==> config.mk <==
export PLATFORM = ihp-sg13g2
export DESIGN_NAME = i4004_fetch_flat
export DESIGN_NICKNAME = d
export VERILOG_FILES = /design/src/rtl/mcs4_pkg.sv /design/src/rtl/i4004_fetch_if.sv /design/src/rtl/i4004_timing.sv /design/src/rtl/i4004_fetch.sv /design/src/flat_wrapper.sv
export SDC_FILE = /design/constraint.sdc
export NUM_CORES = 1
export LEC_CHECK = 0
export ABC_AREA = 1
export BUFFER_PORTS_ARGS = -buffer_cell sg13g2_buf_1
export CORE_MARGIN = 25
export CORE_UTILIZATION = 45
export CTS_CLUSTER_DIAMETER = 100
export DETAILED_ROUTE_END_ITERATION = 10
export GPL_ROUTABILITY_DRIVEN = 0
export PLACE_DENSITY = 0.73
export SLEW_MARGIN = 20
export SYNTH_ARGS = -nofsm -noshare
export SYNTH_HDL_FRONTEND = slang
export SYNTH_SLANG_ARGS = --single-unit
export TNS_END_PERCENT = 50
==> constraint.sdc <==
create_clock -name clk -period 2.61 [get_ports clk]
set_clock_uncertainty 0.15 [all_clocks]
set_input_delay 0.3915 -clock clk [delete_from_list [all_inputs] [get_ports clk]]
set_output_delay 0.3915 -clock clk [all_outputs]
set_load 0.005 [all_outputs]
==> src/rtl/mcs4_pkg.sv <==
// MCS-4 shared types: bus nibble/byte/address, instruction-cycle phases,
// fetch state encoding, and two-word opcode decoding.
package mcs4;

  localparam int unsigned CHAR_W = 4;
  localparam int unsigned BYTE_W = 8;
  localparam int unsigned ADDR_W = 12;
  localparam int unsigned CYC_W  = 3;

  typedef logic [CHAR_W-1:0] char_t;
  typedef logic [BYTE_W-1:0] byte_t;
  typedef logic [ADDR_W-1:0] addr_t;

  // Bus phase within one 8-clk instruction cycle
  typedef enum logic [CYC_W-1:0] {
    CYC_A1 = 3'd0,
    CYC_A2 = 3'd1,
    CYC_A3 = 3'd2,
    CYC_M1 = 3'd3,
    CYC_M2 = 3'd4,
    CYC_X1 = 3'd5,
    CYC_X2 = 3'd6,
    CYC_X3 = 3'd7
  } instr_cyc_t;

  typedef enum logic {
    ST_FIRST  = 1'b0,
    ST_SECOND = 1'b1
  } fetch_state_t;

  // Instruction handed to execute
  typedef struct packed {
    char_t opr;
    char_t opa;
    byte_t word2;
    logic  two_word;
  } instr_t;

  localparam char_t OPR_JCN = 4'h1;
  localparam char_t OPR_FIM = 4'h2;
  localparam char_t OPR_JUN = 4'h4;
  localparam char_t OPR_JMS = 4'h5;
  localparam char_t OPR_ISZ = 4'h7;

  // FIM shares OPR 0x2 with SRC; only the even OPA form carries a data word
  function automatic logic is_two_word(char_t opr, char_t opa);
    logic r;
    r = 1'b0;
    case (opr)
      OPR_JCN, OPR_JUN, OPR_JMS, OPR_ISZ: r = 1'b1;
      OPR_FIM:                            r = ~opa[0];
      default:                            r = 1'b0;
    endcase
    return r;
  endfunction

endpackage

==> src/rtl/i4004_fetch_if.sv <==
// MCS-4 fetch bundle: ROM bus signals, phase/pc status, instruction hand-off
// to execute and the redirect path back from execute.
//   master : i4004 fetch stage
//   slave  : ROMs / execute stage
interface i4004_fetch_if;
  import mcs4::*;

  logic       sync;
  logic       cm_rom;
  char_t      dbus_in;
  char_t      dbus_out;
  logic       dbus_oe;
  instr_cyc_t icyc;
  addr_t      pc;
  logic       instr_valid;
  char_t      instr_opr;
  char_t      instr_opa;
  byte_t      instr_word2;
  logic       instr_two_word;
  logic       jmp_en;
  addr_t      jmp_addr;

  modport master (
    output sync, cm_rom, dbus_out, dbus_oe, icyc, pc,
    output instr_valid, instr_opr, instr_opa, instr_word2, instr_two_word,
    input  dbus_in, jmp_en, jmp_addr
  );

  modport slave (
    input  sync, cm_rom, dbus_out, dbus_oe, icyc, pc,
    input  instr_valid, instr_opr, instr_opa, instr_word2, instr_two_word,
    output dbus_in, jmp_en, jmp_addr
  );

endinterface

==> src/rtl/i4004_timing.sv <==
// Free-running 8-phase instruction-cycle generator.
// Ports: clk, rst (async, active-high); icyc current phase; sync high in X3;
// cm_rom high in A3; dbus_oe high in A1..A3. Strobes decode the phase register.
module i4004_timing
  import mcs4::*;
(
  input  logic       clk,
  input  logic       rst,
  output instr_cyc_t icyc,
  output logic       sync,
  output logic       cm_rom,
  output logic       dbus_oe
);

  logic [CYC_W-1:0] phase;

  // Reset parks in X3 so the first clk after release lands on A1
  always_ff @(posedge clk or posedge rst) begin
    if (rst) begin
      phase <= CYC_W'(CYC_X3);
    end else begin
      phase <= CYC_W'(phase + CYC_W'(1));
    end
  end

  assign icyc    = instr_cyc_t'(phase);
  assign sync    = (icyc == CYC_X3);
  assign cm_rom  = (icyc == CYC_A3);
  assign dbus_oe = (phase < CYC_W'(CYC_M1));

endmodule

==> src/rtl/i4004_fetch.sv <==
// i4004 fetch stage and MCS-4 bus master.
// Ports: clk, rst (async, active-high); bus (i4004_fetch_if.master) carrying
// sync/cm_rom/dbus_*, icyc, pc, the instr_* hand-off and jmp_en/jmp_addr.
// Drives pc nibbles in A1..A3, captures OPR/OPA in M1/M2, assembles one- or
// two-word instructions and presents them with a one-clk instr_valid in X1.
module i4004_fetch
  import mcs4::*;
#(
  parameter addr_t RESET_PC = 12'h000
) (
  input logic           clk,
  input logic           rst,
  i4004_fetch_if.master bus
);

  instr_cyc_t   cyc;
  fetch_state_t state_q;
  fetch_state_t state_d;
  addr_t        pc_q;
  char_t        hi_q;
  char_t        first_opr_q;
  char_t        first_opa_q;
  instr_t       instr_q;
  logic         valid_q;
  logic         end_m1;
  logic         end_m2;
  logic         instr_done_c;
  logic         jmp_take_c;

  i4004_timing u_timing (
    .clk     (clk),
    .rst     (rst),
    .icyc    (cyc),
    .sync    (bus.sync),
    .cm_rom  (bus.cm_rom),
    .dbus_oe (bus.dbus_oe)
  );

  // Address nibble for the current bus phase
  always_comb begin
    bus.dbus_out = '0;
    case (cyc)
      CYC_A1:  bus.dbus_out = pc_q[3:0];
      CYC_A2:  bus.dbus_out = pc_q[7:4];
      CYC_A3:  bus.dbus_out = pc_q[11:8];
      default: bus.dbus_out = '0;
    endcase
  end

  // Fetch FSM next state and completion/redirect strobes
  always_comb begin
    state_d      = state_q;
    end_m1       = (cyc == CYC_M1);
    end_m2       = (cyc == CYC_M2);
    instr_done_c = 1'b0;
    jmp_take_c   = 1'b0;
    case (state_q)
      ST_FIRST: begin
        if (end_m2) begin
          if (is_two_word(hi_q, bus.dbus_in)) begin
            state_d = ST_SECOND;
          end else begin
            instr_done_c = 1'b1;
          end
        end
        // Redirects are only honoured between instructions
        jmp_take_c = (cyc == CYC_X3) && bus.jmp_en;
      end
      ST_SECOND: begin
        if (end_m2) begin
          instr_done_c = 1'b1;
          state_d      = ST_FIRST;
        end
      end
      default: state_d = ST_FIRST;
    endcase
  end

  // Fetch state register
  always_ff @(posedge clk or posedge rst) begin
    if (rst) begin
      state_q <= ST_FIRST;
    end else begin
      state_q <= state_d;
    end
  end

  // PC, nibble capture and instruction registers
  always_ff @(posedge clk or posedge rst) begin
    if (rst) begin
      pc_q        <= RESET_PC;
      hi_q        <= '0;
      first_opr_q <= '0;
      first_opa_q <= '0;
      instr_q     <= '0;
      valid_q     <= 1'b0;
    end else begin
      // Set at the end of M2, so it is high for exactly the X1 clk
      valid_q <= instr_done_c;
      if (end_m1) begin
        hi_q <= bus.dbus_in;
      end
      if (end_m2) begin
        pc_q <= pc_q + ADDR_W'(1);
        if (state_q == ST_FIRST) begin
          first_opr_q <= hi_q;
          first_opa_q <= bus.dbus_in;
        end
      end
      if (instr_done_c) begin
        if (state_q == ST_FIRST) begin
          instr_q <= '{opr: hi_q, opa: bus.dbus_in, word2: '0, two_word: 1'b0};
        end else begin
          instr_q <= '{opr: first_opr_q, opa: first_opa_q,
                       word2: {hi_q, bus.dbus_in}, two_word: 1'b1};
        end
      end
      if (jmp_take_c) begin
        pc_q <= bus.jmp_addr;
      end
    end
  end

  assign bus.icyc           = cyc;
  assign bus.pc             = pc_q;
  assign bus.instr_valid    = valid_q;
  assign bus.instr_opr      = instr_q.opr;
  assign bus.instr_opa      = instr_q.opa;
  assign bus.instr_word2    = instr_q.word2;
  assign bus.instr_two_word = instr_q.two_word;

endmodule
==> src/flat_wrapper.sv <==
// flat-port wrapper written by rule: the top's interface ports become plain ports
module i4004_fetch_flat import mcs4::*;
#(
  parameter addr_t RESET_PC = 12'h000
)
  (clk, rst, bus_sync, bus_cm_rom, bus_dbus_out, bus_dbus_oe, bus_icyc, bus_pc, bus_instr_valid, bus_instr_opr, bus_instr_opa, bus_instr_word2, bus_instr_two_word, bus_dbus_in, bus_jmp_en, bus_jmp_addr);
  i4004_fetch_if bus_i ();
  input logic clk;
  input logic rst;
  output wire logic [$bits(bus_i.sync)-1:0] bus_sync;
  output wire logic [$bits(bus_i.cm_rom)-1:0] bus_cm_rom;
  output wire logic [$bits(bus_i.dbus_out)-1:0] bus_dbus_out;
  output wire logic [$bits(bus_i.dbus_oe)-1:0] bus_dbus_oe;
  output wire logic [$bits(bus_i.icyc)-1:0] bus_icyc;
  output wire logic [$bits(bus_i.pc)-1:0] bus_pc;
  output wire logic [$bits(bus_i.instr_valid)-1:0] bus_instr_valid;
  output wire logic [$bits(bus_i.instr_opr)-1:0] bus_instr_opr;
  output wire logic [$bits(bus_i.instr_opa)-1:0] bus_instr_opa;
  output wire logic [$bits(bus_i.instr_word2)-1:0] bus_instr_word2;
  output wire logic [$bits(bus_i.instr_two_word)-1:0] bus_instr_two_word;
  input wire logic [$bits(bus_i.dbus_in)-1:0] bus_dbus_in;
  input wire logic [$bits(bus_i.jmp_en)-1:0] bus_jmp_en;
  input wire logic [$bits(bus_i.jmp_addr)-1:0] bus_jmp_addr;
  assign bus_sync = bus_i.sync;
  assign bus_cm_rom = bus_i.cm_rom;
  assign bus_dbus_out = bus_i.dbus_out;
  assign bus_dbus_oe = bus_i.dbus_oe;
  assign bus_icyc = bus_i.icyc;
  assign bus_pc = bus_i.pc;
  assign bus_instr_valid = bus_i.instr_valid;
  assign bus_instr_opr = bus_i.instr_opr;
  assign bus_instr_opa = bus_i.instr_opa;
  assign bus_instr_word2 = bus_i.instr_word2;
  assign bus_instr_two_word = bus_i.instr_two_word;
  assign bus_i.dbus_in = bus_dbus_in;
  assign bus_i.jmp_en = bus_jmp_en;
  assign bus_i.jmp_addr = bus_jmp_addr;
  i4004_fetch #(.RESET_PC(RESET_PC)) u_core (.clk(clk), .rst(rst), .bus(bus_i));
endmodule
# == Yosys cells after proc, flatten, opt, wreduce, memory -nomap -nowiden ==
# Index checks and enable logic that the tools add are counted.
# classes
n_addsub,2
order_cmp,1
eq_ne,10
n_mux,16
bitwise_logic,2
reduce_logical,5
# op_table
operator,n
2-to-1 mux 12 bit,2
2-to-1 mux 17 bit,1
adder 12 x 1 -> 12 bit (second input constant),1
== test 4 x 3 -> 1 bit (second input constant),3
case mux 4 bit (3 select lines),1
2-to-1 mux 1 bit,9
== test 3 x 2 -> 1 bit (second input constant),2
== test 3 bit (second input constant),2
case mux 1 bit (2 select lines),3
== test 4 x 1 -> 1 bit (second input constant),1
== test 4 x 2 -> 1 bit (second input constant),1
OR reduction 4 bit,1
adder 3 x 1 -> 3 bit (second input constant),1
== test 3 x 1 -> 1 bit (second input constant),1
zero test 3 bit,1
less-than comparator 3 x 2 -> 1 bit (second input constant),1
NOT 1 bit,2
AND reduction 2 bit,1
nonzero test 2 bit,1
logical AND 1 bit,1
# word_totals
ff_bits,46
input_bits,19
elab_cells,47

# == Longest topological paths before layout ==
# Gate-level depths: netlist (run 1).
# logic_depth
depth_word,8
ltp_mapped,9
depth_no_buf,8

# == Cells and area by module ==
# Synthesis (run 1) repeated with hierarchy kept, for this count alone.
# unflattened
cells_unflattened,241
hier_area_um2,3949.7
# modules_own_cells
module,instances,cells_each,area_each_um2,seq_area_each_um2
i4004_fetch,1,228,3713.8,2106.5
i4004_timing,1,13,235.9,147.0

# == Least setup slack after synthesis (run 1) ==
# Ideal clock, no wire load.
# synth_timing
path_type,input -> register
from,input port bus_dbus_in[0]
to,register u_core.instr_q (netlist bit u_core.bus.instr_two_word)
arrival_time_ns,1.076
required_ns,2.343
setup_slack_ns,1.267
cell_stages,7
path_buffers,2
cell_sequence,inv_1 -> a21o_1 -> nand4_1 -> nand2_1 -> buf_2 -> buf_2 -> a21o_1
# synth_between
elab_chain_len,7
# synth_rtl
element,line_no,text
from (decl),flat_wrapper.sv:21,input wire logic [$bits(bus_i.dbus_in)-1:0] bus_dbus_in;
NOT 1 bit,mcs4_pkg.sv:51,OPR_FIM: r = ~opa[0];
case mux 1 bit (2 select lines),mcs4_pkg.sv:49,case (opr)
2-to-1 mux 1 bit,i4004_fetch.sv:59,if (end_m2) begin
2-to-1 mux 1 bit,i4004_fetch.sv:57,case (state_q)
2-to-1 mux 1 bit,i4004_fetch.sv:60,"if (is_two_word(hi_q, bus.dbus_in)) begin"
2-to-1 mux 1 bit,i4004_fetch.sv:59,
case mux 1 bit (2 select lines),i4004_fetch.sv:57,
to (signal assigned),i4004_fetch.sv:112,"instr_q <= '{opr: hi_q, opa: bus.dbus_in, word2: '0, two_word: 1'b0};"
to (signal assigned),i4004_fetch.sv:114,"instr_q <= '{opr: first_opr_q, opa: first_opa_q,"
to (decl),i4004_fetch.sv:23,instr_t instr_q;
# Every way passes these cells. The select of a mux whose other input is x is not followed.
# A chain may end at the register's enable or synchronous reset.

# == Worst setup path in the final report (run 1) ==
# layout_timing
from,register u_core.u_timing.phase[0] (netlist: u_core.u_timing.icyc[0])
to,output port bus_dbus_out[3]
# layout_between
elab_chain_len,2
word_cells_on_any_way,4
cone_classes,2 x eq/ne; 1 x mux; 1 x reduce/logical
# layout_rtl
element,line_no,text
from (decl),i4004_timing.sv:15,logic [CYC_W-1:0] phase;
from (signal assigned),i4004_timing.sv:20,phase <= CYC_W'(CYC_X3);
from (signal assigned),i4004_timing.sv:22,phase <= CYC_W'(phase + CYC_W'(1));
== test 3 x 2 -> 1 bit (tied with other cells),i4004_fetch.sv:42,case (cyc)
case mux 4 bit (3 select lines) *,i4004_fetch.sv:42,
to (decl),flat_wrapper.sv:12,output wire logic [$bits(bus_i.dbus_out)-1:0] bus_dbus_out;
# Every way passes the cells marked *; elsewhere a longest branch is shown, timed or not.

==> flow_summary.json, run 1 <==
{
  "status": "completed",
  "ant_nets": 0,
  "final_common_cell": "buf_1",
  "synthXorXnorAreaFrac": 0.00729,
  "rr_worst_depth": 9,
  "syn-cell-area_um2": 3980,
  "antenna_cells": 0,
  "vias": 1857,
  "power.density_nw_per_um2": 328,
  "cp.arrival_ps": 1130,
  "die_w_um": 144,
  "ioPinCount": 59,
  "cts_tree": "built",
  "numCtsBuffers": 9,
  "drv_fanout": 0,
  "maxCapViolCount": 0,
  "ctsHoldBuffers": 0,
  "grt-ovfl-total": 0,
  "crit_fanout": 5,
  "antenna_found_initial": 0,
  "setup_tns_ps": 0,
  "rsz0062_at_grt": "no",
  "worstMarginPinSlew_ps": 328,
  "taps": 0,
  "synth_comb_area_leader": "simple AND/OR/NAND/NOR gates",
  "clkSinkCount": 46,
  "layout-drive-gt1-share": 0.0457,
  "cts_max_path_buffers": 2,
  "syn_area_per_cell_um2": 15.9,
  "post_drt_wl_per_cell_um": 25.3,
  "hp-start": "u_core.bus.instr_word2[2]",
  "fmax_mhz": 597,
  "slew_violations": 0,
  "clk_pin_slew_ps": 50,
  "grt_max_degree": 9,
  "total_leakage_power_uw": 0.264,
  "drt_iter0_drc": 103,
  "period_share": 0.642,
  "die_h_um": 144,
  "floorplan.initialDensity": 0.469,
  "final_hold_viol_count": 0,
  "io_buffers": 58,
  "holdCritPathClass": "flip-flop to flip-flop",
  "core_um2": 8490,
  "synth_seq_cells": 46,
  "yosysWarnings": 1,
  "syn_to_final_growth_pct": 15.4,
  "synth_cell_types": 22,
  "setup.worst_path.class": "flip-flop to output port",
  "critPathRequiredTime_ps": 2070,
  "grt_use_total": 0.0553,
  "syn_inst": 250,
  "synth_compound_area_frac": 0.0989,
  "grt_pass1_vias": 1934,
  "cts_max_level": 3,
  "viasPerCell": 5.66,
  "r2r-end": "u_core.bus.pc[2]",
  "muxShareOfSynthArea": 0.0319,
  "reg2reg_from": "u_core.u_timing.icyc[0]",
  "min_path_cells": 2,
  "cts_resized": 0,
  "clk_latency_ps": 230,
  "final_cell_mix": "buf_1, nand2_1, dfrbpq_1",
  "synth_nets": 269,
  "setup_viol": 0,
  "drc_errors": 0,
  "place_hpwl_mm": 6.68,
  "holdPathEnd": "u_core.bus.instr_word2[2]",
  "rrSetupSlack_ps": 970,
  "finalCriticalPeriod_ps": 1680,
  "rows": 24,
  "cp-end-kind": "output port",
  "seq_area_frac_synth": 0.566,
  "holdWs_ps": 141,
  "routed_wl_mm": 8.31,
  "start_kind": "flip-flop",
  "cts_root_buffer": "buf_4",
  "peakVddDrop_mv": 2.50,
  "dr.pass1.iters": 4,
  "grt_pass1_wl_mm": 12.8,
  "post-cts-setup-buffers": 0,
  "dieArea_um2": 20800,
  "layout.nets": 347,
  "slew_headroom": 0.869,
  "synthSimpleGateAreaFrac": 0.240
}
[layer usage]
metal / global-route usage / vias up / part of all wire / wire length [um]
Metal5: 0 / - / 0 / 0
Metal4: 0 / 0 / 0.012 / 101
Metal3: 0.0902 / 19 / 0.46 / 3850
Metal2: 0.136 / 833 / 0.52 / 4350
Metal1: - / 1005 / - / -
[worst max-delay path by stage]
stage	start	endpoint	slack [ps]	cells after the start
floorplan	rst	u_core.bus.instr_opa[0]	1060	1
global placement	u_core.u_timing.icyc[0]	u_core.bus.pc[2]	1010	9
detailed placement	u_core.u_timing.icyc[0]	u_core.bus.pc[2]	980	9
CTS	u_core.u_timing.icyc[0]	bus_dbus_out[3]	930	5
global route	u_core.u_timing.icyc[0]	u_core.bus.pc[2]	820	9
finish	u_core.u_timing.icyc[0]	bus_dbus_out[3]	930	5
[worst max-delay path, cell delays in order, from the launching register on]
cell and delay (ps):
dfrbpq_1 230, inv_1 110, nor3_1 300, nand2_1 100
nand3_1 60, buf_1 100
[state kept, by name, summed over array words and instances, names as in the netlist]
| name | cells |
|---|---|
| u_core.bus.instr_opa | 4 |
| u_core.bus.instr_opr | 4 |
| u_core.bus.instr_two_word | 1 |
| u_core.bus.instr_valid | 1 |
| u_core.bus.instr_word2 | 8 |
| u_core.bus.pc | 12 |
| u_core.first_opa_q | 4 |
| u_core.first_opr_q | 4 |
| u_core.hi_q | 4 |
| u_core.state_q | 1 |
| u_core.u_timing.icyc | 3 |
[synth_stat cells]
cell type  count  share of area
nand4_1        3         0.0082
buf_2          4         0.0091
a21oi_1        4         0.0091
nand2b_2       1         0.0036
buf_1          2         0.0036
nand3_1       20          0.046
inv_1         29          0.040
nor3_1         6          0.014
a22oi_1        3         0.0082
buf_4          1         0.0036
o21ai_1       33          0.075
xnor2_1        2         0.0073
nor2_1         8          0.015
nand2b_1       5          0.011
nor2_2         1         0.0027
nand2_2        2         0.0055
mux2_1         7          0.032
nor3_2         2         0.0082
dfrbpq_1      46           0.57
nor2b_1        1         0.0023
nand2_1       68           0.12
a21o_1         2         0.0064
[stage by stage]
| stage | cells | cell area (um^2) | setup WS (ps) | utilization | power (uW) |
|---|---|---|---|---|---|
| finish | 328 | 4590 | 934 | 0.541 | 1510 |
| CTS | 328 | 4590 | 928 | 0.541 | 1520 |
| global placement | 317 | 4450 | 1010 | 0.524 | 1240 |
| detailed placement | 317 | 4450 | 980 | 0.524 | 1240 |
| global route | 328 | 4590 | 815 | 0.541 | 1570 |
| floorplan | 250 | 3980 | 1060 | - | 1160 |
[final cells by class]
| type | instances | area, um^2 |
|---|---|---|
| clock buffer | 9 | 131 |
| inverter | 29 | 158 |
| multi-input combinational | 168 | 1500 |
| fill | 481 | 3900 |
| sequential | 46 | 2250 |
| clock inverter | 2 | 10.9 |
| timing repair buffer | 74 | 537 |
[logic make-up after synthesis]
group / Yosys count
flip-flops: 46
XOR/XNOR: 2
AO/OA/AOI/OAI: 42
AND/OR/NAND/NOR: 117
buffers and inverters: 36
multiplexers: 7
[where the power goes]
| part | switching, uW | internal (uW) |
|---|---|---|
| sequential | 39.7 | 1030 |
| clock | 148 | 129 |
| combinational | 88.7 | 69.9 |
| total | 277 | 1230 |
(Power assumes the default switching activity.)
==> run 2: changes to the inputs <==
Clock period 2.61 ns to 1.55 ns, I/O delays scaled along.
==> run 2 against run 1 <==
Net effect:
- die area unchanged
- clock power increased by 69%
- hold slack got worse by 110 ps
- non-clock buffer count increased by 5
- register-to-register slack got worse by 870 ps
- final cell count increased by 1.5%
- sequential power increased by 68%
- design area increased by 1.9%
- critical path type unchanged
==> flow_summary.json, run 2 (synthesis gave the netlist of run 1 again) <==
{
  "status": "completed",
  "place_hpwl_mm": 6.70,
  "min_path_cells": 3,
  "critPathRequiredTime_ps": 1170,
  "grt-ovfl-total": 0,
  "grtUsagemetal4": 0,
  "slew_violations": 0,
  "worstPathCellList": "inv_1 -> nor3_1 -> nand2_1 -> nand3_1 -> buf_1",
  "layout.nets": 352,
  "cts_max_level": 3,
  "floorplan.initialDensity": 0.469,
  "dp_slack_ps": 113,
  "routed_wl_mm": 8.21,
  "cts_root_buffer": "buf_4",
  "cts_max_path_buffers": 2,
  "max_stage_delay_ps": 250,
  "grt_pass1_wl_mm": 12.8,
  "ioPinCount": 59,
  "peakVddDrop_mv": 3.10,
  "setup.worst_path.class": "flip-flop to output port",
  "holdCritPathClass": "input pin to flip-flop",
  "start_kind": "flip-flop",
  "dieArea_um2": 20800,
  "drt_iter0_drc": 114,
  "die_h_um": 144,
  "crit_fanout": 6,
  "clk_pin_slew_ps": 40,
  "dr.pass1.iters": 4,
  "setup_slack_ps": 74.2,
  "crit_buf_inv": 2,
  "setup_tns_ps": 0,
  "largest_reg_flops": 12,
  "clkSinkCount": 46,
  "grt_busiest_layer": "Metal2",
  "finalPower_uw": 2540,
  "taps": 0,
  "fmax_mhz": 678,
  "grt_max_degree": 9,
  "syn_to_final_growth_pct": 17.6,
  "slew_headroom": 0.901,
  "final_hold_viol_count": 0,
  "setup_viol": 0,
  "maxCapViolCount": 0,
  "antenna_cells": 0,
  "numCtsBuffers": 9,
  "power.density_nw_per_um2": 543,
  "clk_latency_ps": 230,
  "total_leakage_power_uw": 0.258,
  "holdWs_ps": 27.6,
  "worst_path_max_delay_cell": "nor3_1",
  "post_drt_wl_per_cell_um": 24.6,
  "grt_pass1_vias": 1989,
  "drv_fanout": 0,
  "antenna_found_initial": 0,
  "seq_area_um2": 2250,
  "path_depth": 5,
  "final_common_cell": "buf_1",
  "rr_worst_depth": 8,
  "final_cell_mix": "buf_1, nand2_1, dfrbpq_1",
  "grt_use_total": 0.0548,
  "multi_input_area_um2": 1520,
  "vias": 1867,
  "crit_family": "simple AND/OR/NAND/NOR gates",
  "io_buffers": 58,
  "layout-drive-gt1-share": 0.0631,
  "ctsHoldBuffers": 0,
  "drc_errors": 0,
  "nFillCells": 478,
  "period_share": 0.952,
  "utilization": 0.551,
  "cp-end-kind": "output port",
  "viasPerCell": 5.61,
  "use_metal2": 0.134,
  "die_w_um": 144,
  "ant_nets": 0,
  "core_um2": 8490,
  "worstMarginPinSlew_ps": 249,
  "rows": 24,
  "finalCriticalPeriod_ps": 1480,
  "cp.arrival_ps": 1090,
  "cts_tree": "built",
  "use_metal3": 0.0904,
  "rsz0062_at_grt": "yes"
}
==> run 2: final timing paths <==
kind | startpoint | endpoint | slack [ps]
max | u_core.u_timing.icyc[2] | bus_dbus_out[2] | 70
min | bus_jmp_addr[2] | u_core.bus.pc[2] | 30
max reg2reg | u_core.bus.pc[0] | u_core.bus.pc[11] | 100
min reg2reg | u_core.first_opr_q[2] | u_core.first_opr_q[2] | 140
max in group asynchronous | rst | u_core.bus.pc[4] | 730
min in group asynchronous | rst | u_core.first_opr_q[0] | 170
==> run 2: per-layer routing <==
metal | wire length [um] | part of all wire | vias to the layer above
Metal4 | 53 | 0.0065 | 0
Metal3 | 3790 | 0.46 | 19
Metal5 | 0 | 0 | -
Metal1 | - | - | 1020
Metal2 | 4370 | 0.53 | 828
==> run 2: power by group <==
group          switching [uW]  internal [uW]
registers                65.6           1740
clock network             252            217
logic                     148            119
total                     466           2070
==> run 2: repair_timing <==
item / in CTS / in global routing
gates resized for setup: 0 / 3
setup endpoints to repair: 0 / 14
setup buffers: 0 / 0
hold endpoints to repair: 0 / 0
==> run 2: area by class of cell <==
| type | count | share of cell area |
|---|---|---|
| timing repair buffer | 79 | 0.130 |
| clock inverter | 2 | 0.00232 |
| clock buffer | 9 | 0.0279 |
| multi-input combinational | 168 | 0.325 |
| sequential | 46 | 0.481 |
| inverter | 29 | 0.0337 |
==> run 2: worst reg2reg max path: stages, from the launching register on <==
cell and delay [ps]:
dfrbpq_1 230, nand2_2 110, nor3_2 110, nand4_1 240
nor3_2 180, nand3_1 150, nand2b_2 50, nand3_1 80
nand2_1 40
==> run 2: stage by stage <==
stage	area [um^2]	std cells
after global routing	4680	333
final	4680	333
after floorplan	3980	250
after CTS	4660	333
after global placement	4520	322
after detailed placement	4520	322
==> run 3: changes to the inputs <==
Clock period 1.55 ns to 1.48 ns, I/O delays scaled along.
==> run 3 against run 2 <==
Net effect:
- hold slack worse by 2.3 ps
- critical path depth is 4 higher
- sequential share of layout area hardly changed
- core utilization hardly changed
- largest power group unchanged
- largest cell class unchanged
- highest routed layer unchanged
- critical path type is now flip-flop to flip-flop
- die area stayed put
==> flow_summary.json, run 3 (synthesis gave the netlist of run 1 again) <==
{
  "clock_power_share": 0.185,
  "total_leakage_power_uw": 0.253,
  "dr.pass1.iters": 4,
  "die_h_um": 144,
  "layout.nets": 352,
  "grt-ovfl-total": 0,
  "worstPathCellList": "inv_1 -> nand2_1 -> nand3_1 -> nand4_1 -> nand2_1 -> buf_2 -> buf_1 -> nand2_1 -> o21ai_1",
  "ant_nets": 0,
  "cts_max_path_buffers": 2,
  "syn_to_final_growth_pct": 17.7,
  "slew_headroom": 0.912,
  "final_hold_viol_count": 0,
  "final_common_cell": "buf_1",
  "max_stage_delay_ps": 190,
  "dp_slack_ps": 107,
  "layout-drive-gt1-share": 0.0751,
  "die_w_um": 144,
  "ctsHoldBuffers": 0,
  "io_buffers": 58,
  "viasPerCell": 5.53,
  "critPathRequiredTime_ps": 1430,
  "cts_tree": "built",
  "fmax_mhz": 721,
  "slew_violations": 0,
  "core_um2": 8490,
  "setup_viol": 0,
  "period_share": 0.937,
  "antenna_cells": 0,
  "taps": 0,
  "cp.arrival_ps": 1330,
  "numCtsBuffers": 9,
  "finalCriticalPeriod_ps": 1390,
  "maxCapViolCount": 0,
  "drt_iter0_drc": 106,
  "antenna_found_initial": 0,
  "setup.worst_path.class": "flip-flop to flip-flop",
  "cts_max_level": 3,
  "final_cell_mix": "buf_1, nand2_1, dfrbpq_1",
  "status": "completed",
  "largest_reg_flops": 12,
  "worstMarginPinSlew_ps": 221,
  "post_drt_wl_per_cell_um": 24.7,
  "start_kind": "flip-flop",
  "rows": 24,
  "cp-end-kind": "flip-flop",
  "grt_max_degree": 9,
  "grt_pass1_vias": 1984,
  "clk_pin_slew_ps": 50,
  "drv_fanout": 0,
  "setup_slack_ps": 93.8,
  "clk_latency_ps": 230,
  "combPwrFrac": 0.105,
  "worst_path_max_delay_cell": "dfrbpq_1",
  "p_sw_frac": 0.184,
  "nFillCells": 507,
  "cts_root_buffer": "buf_4",
  "routed_wl_mm": 8.23,
  "grt_use_total": 0.0560,
  "holdCritPathClass": "input pin to flip-flop",
  "crit_fanout": 8,
  "clkSinkCount": 46,
  "power_frac_seq": 0.710,
  "place_hpwl_mm": 6.68,
  "p_int_uw": 2180,
  "rsz0062_at_grt": "yes",
  "ioPinCount": 59,
  "drc_errors": 0,
  "switchingPower_uw": 490,
  "floorplan.initialDensity": 0.469,
  "grt_pass1_wl_mm": 13.0,
  "utilization": 0.552,
  "cp_common_cell": "nand2_1",
  "peakVddDrop_mv": 3.98,
  "power.density_nw_per_um2": 569,
  "vias": 1843,
  "dieArea_um2": 20800
}
==> run 3: per-stage QoR <==
stage	cell area [um^2]	setup TNS, ps	hold slack (ps)	std cells	power, uW
CTS	4650	0	14.6	332	2690
finish	4680	0	25.2	333	2670
floorplan	3980	0	118	250	2050
detailed placement	4510	0	129	321	2200
global placement	4510	0	128	321	2190
global route	4680	-210	11.1	333	2790
==> run 3: layout make-up <==
type	count	area [um^2]	area share
clock buffers	9	131	0.0279
clock inverters	2	10.9	0.00232
inverters	29	160	0.0341
multi-input cells	168	1530	0.327
flip-flops and latches	46	2250	0.481
repair buffers	79	597	0.127
==> run 3: worst paths after layout <==
kind	start	depth (start not counted)	slack, ps	to
max	u_core.hi_q[2]	9	90	u_core.bus.instr_word2[4]
min	bus_jmp_addr[6]	3	30	u_core.bus.pc[6]
max reg2reg	u_core.hi_q[2]	9	90	u_core.bus.instr_word2[4]
min reg2reg	u_core.bus.instr_word2[1]	2	140	u_core.bus.instr_word2[1]
max in group asynchronous	rst	4	690	u_core.bus.instr_opr[0]
min in group asynchronous	rst	2	180	u_core.hi_q[0]
==> run 3: per-layer routing <==
metal   vias to the layer above  global-route usage  routed length [um]
Metal4                        0            0.000863                  99
Metal5                        -                   0                   0
Metal2                      814               0.138                4410
Metal3                       17              0.0904                3720
Metal1                     1012                   -                   -
==> run 3: what timing repair did <==
item                                    4_1_cts  5_1_grt
endpoints found under the setup margin        4       19
setup buffers                                 0        1
resized for setup                             1        4
pin swaps                                     0        1
==> run 3: power groups by stage <==
stage	clock network (uW)	logic (uW)	registers, uW
after global placement	0	278	1910
final	494	280	1890
after CTS	508	288	1890
after floorplan	0	151	1900
after detailed placement	0	287	1910
after global routing	558	324	1910
==> run 3: critical path: cells and delay by family (launching register included) <==
family | cells | cell delay [ps]
AND/OR/NAND/NOR | 5 | 490
buffers and inverters | 3 | 370
flip-flops | 1 | 190
AO/OA/AOI/OAI | 1 | 50
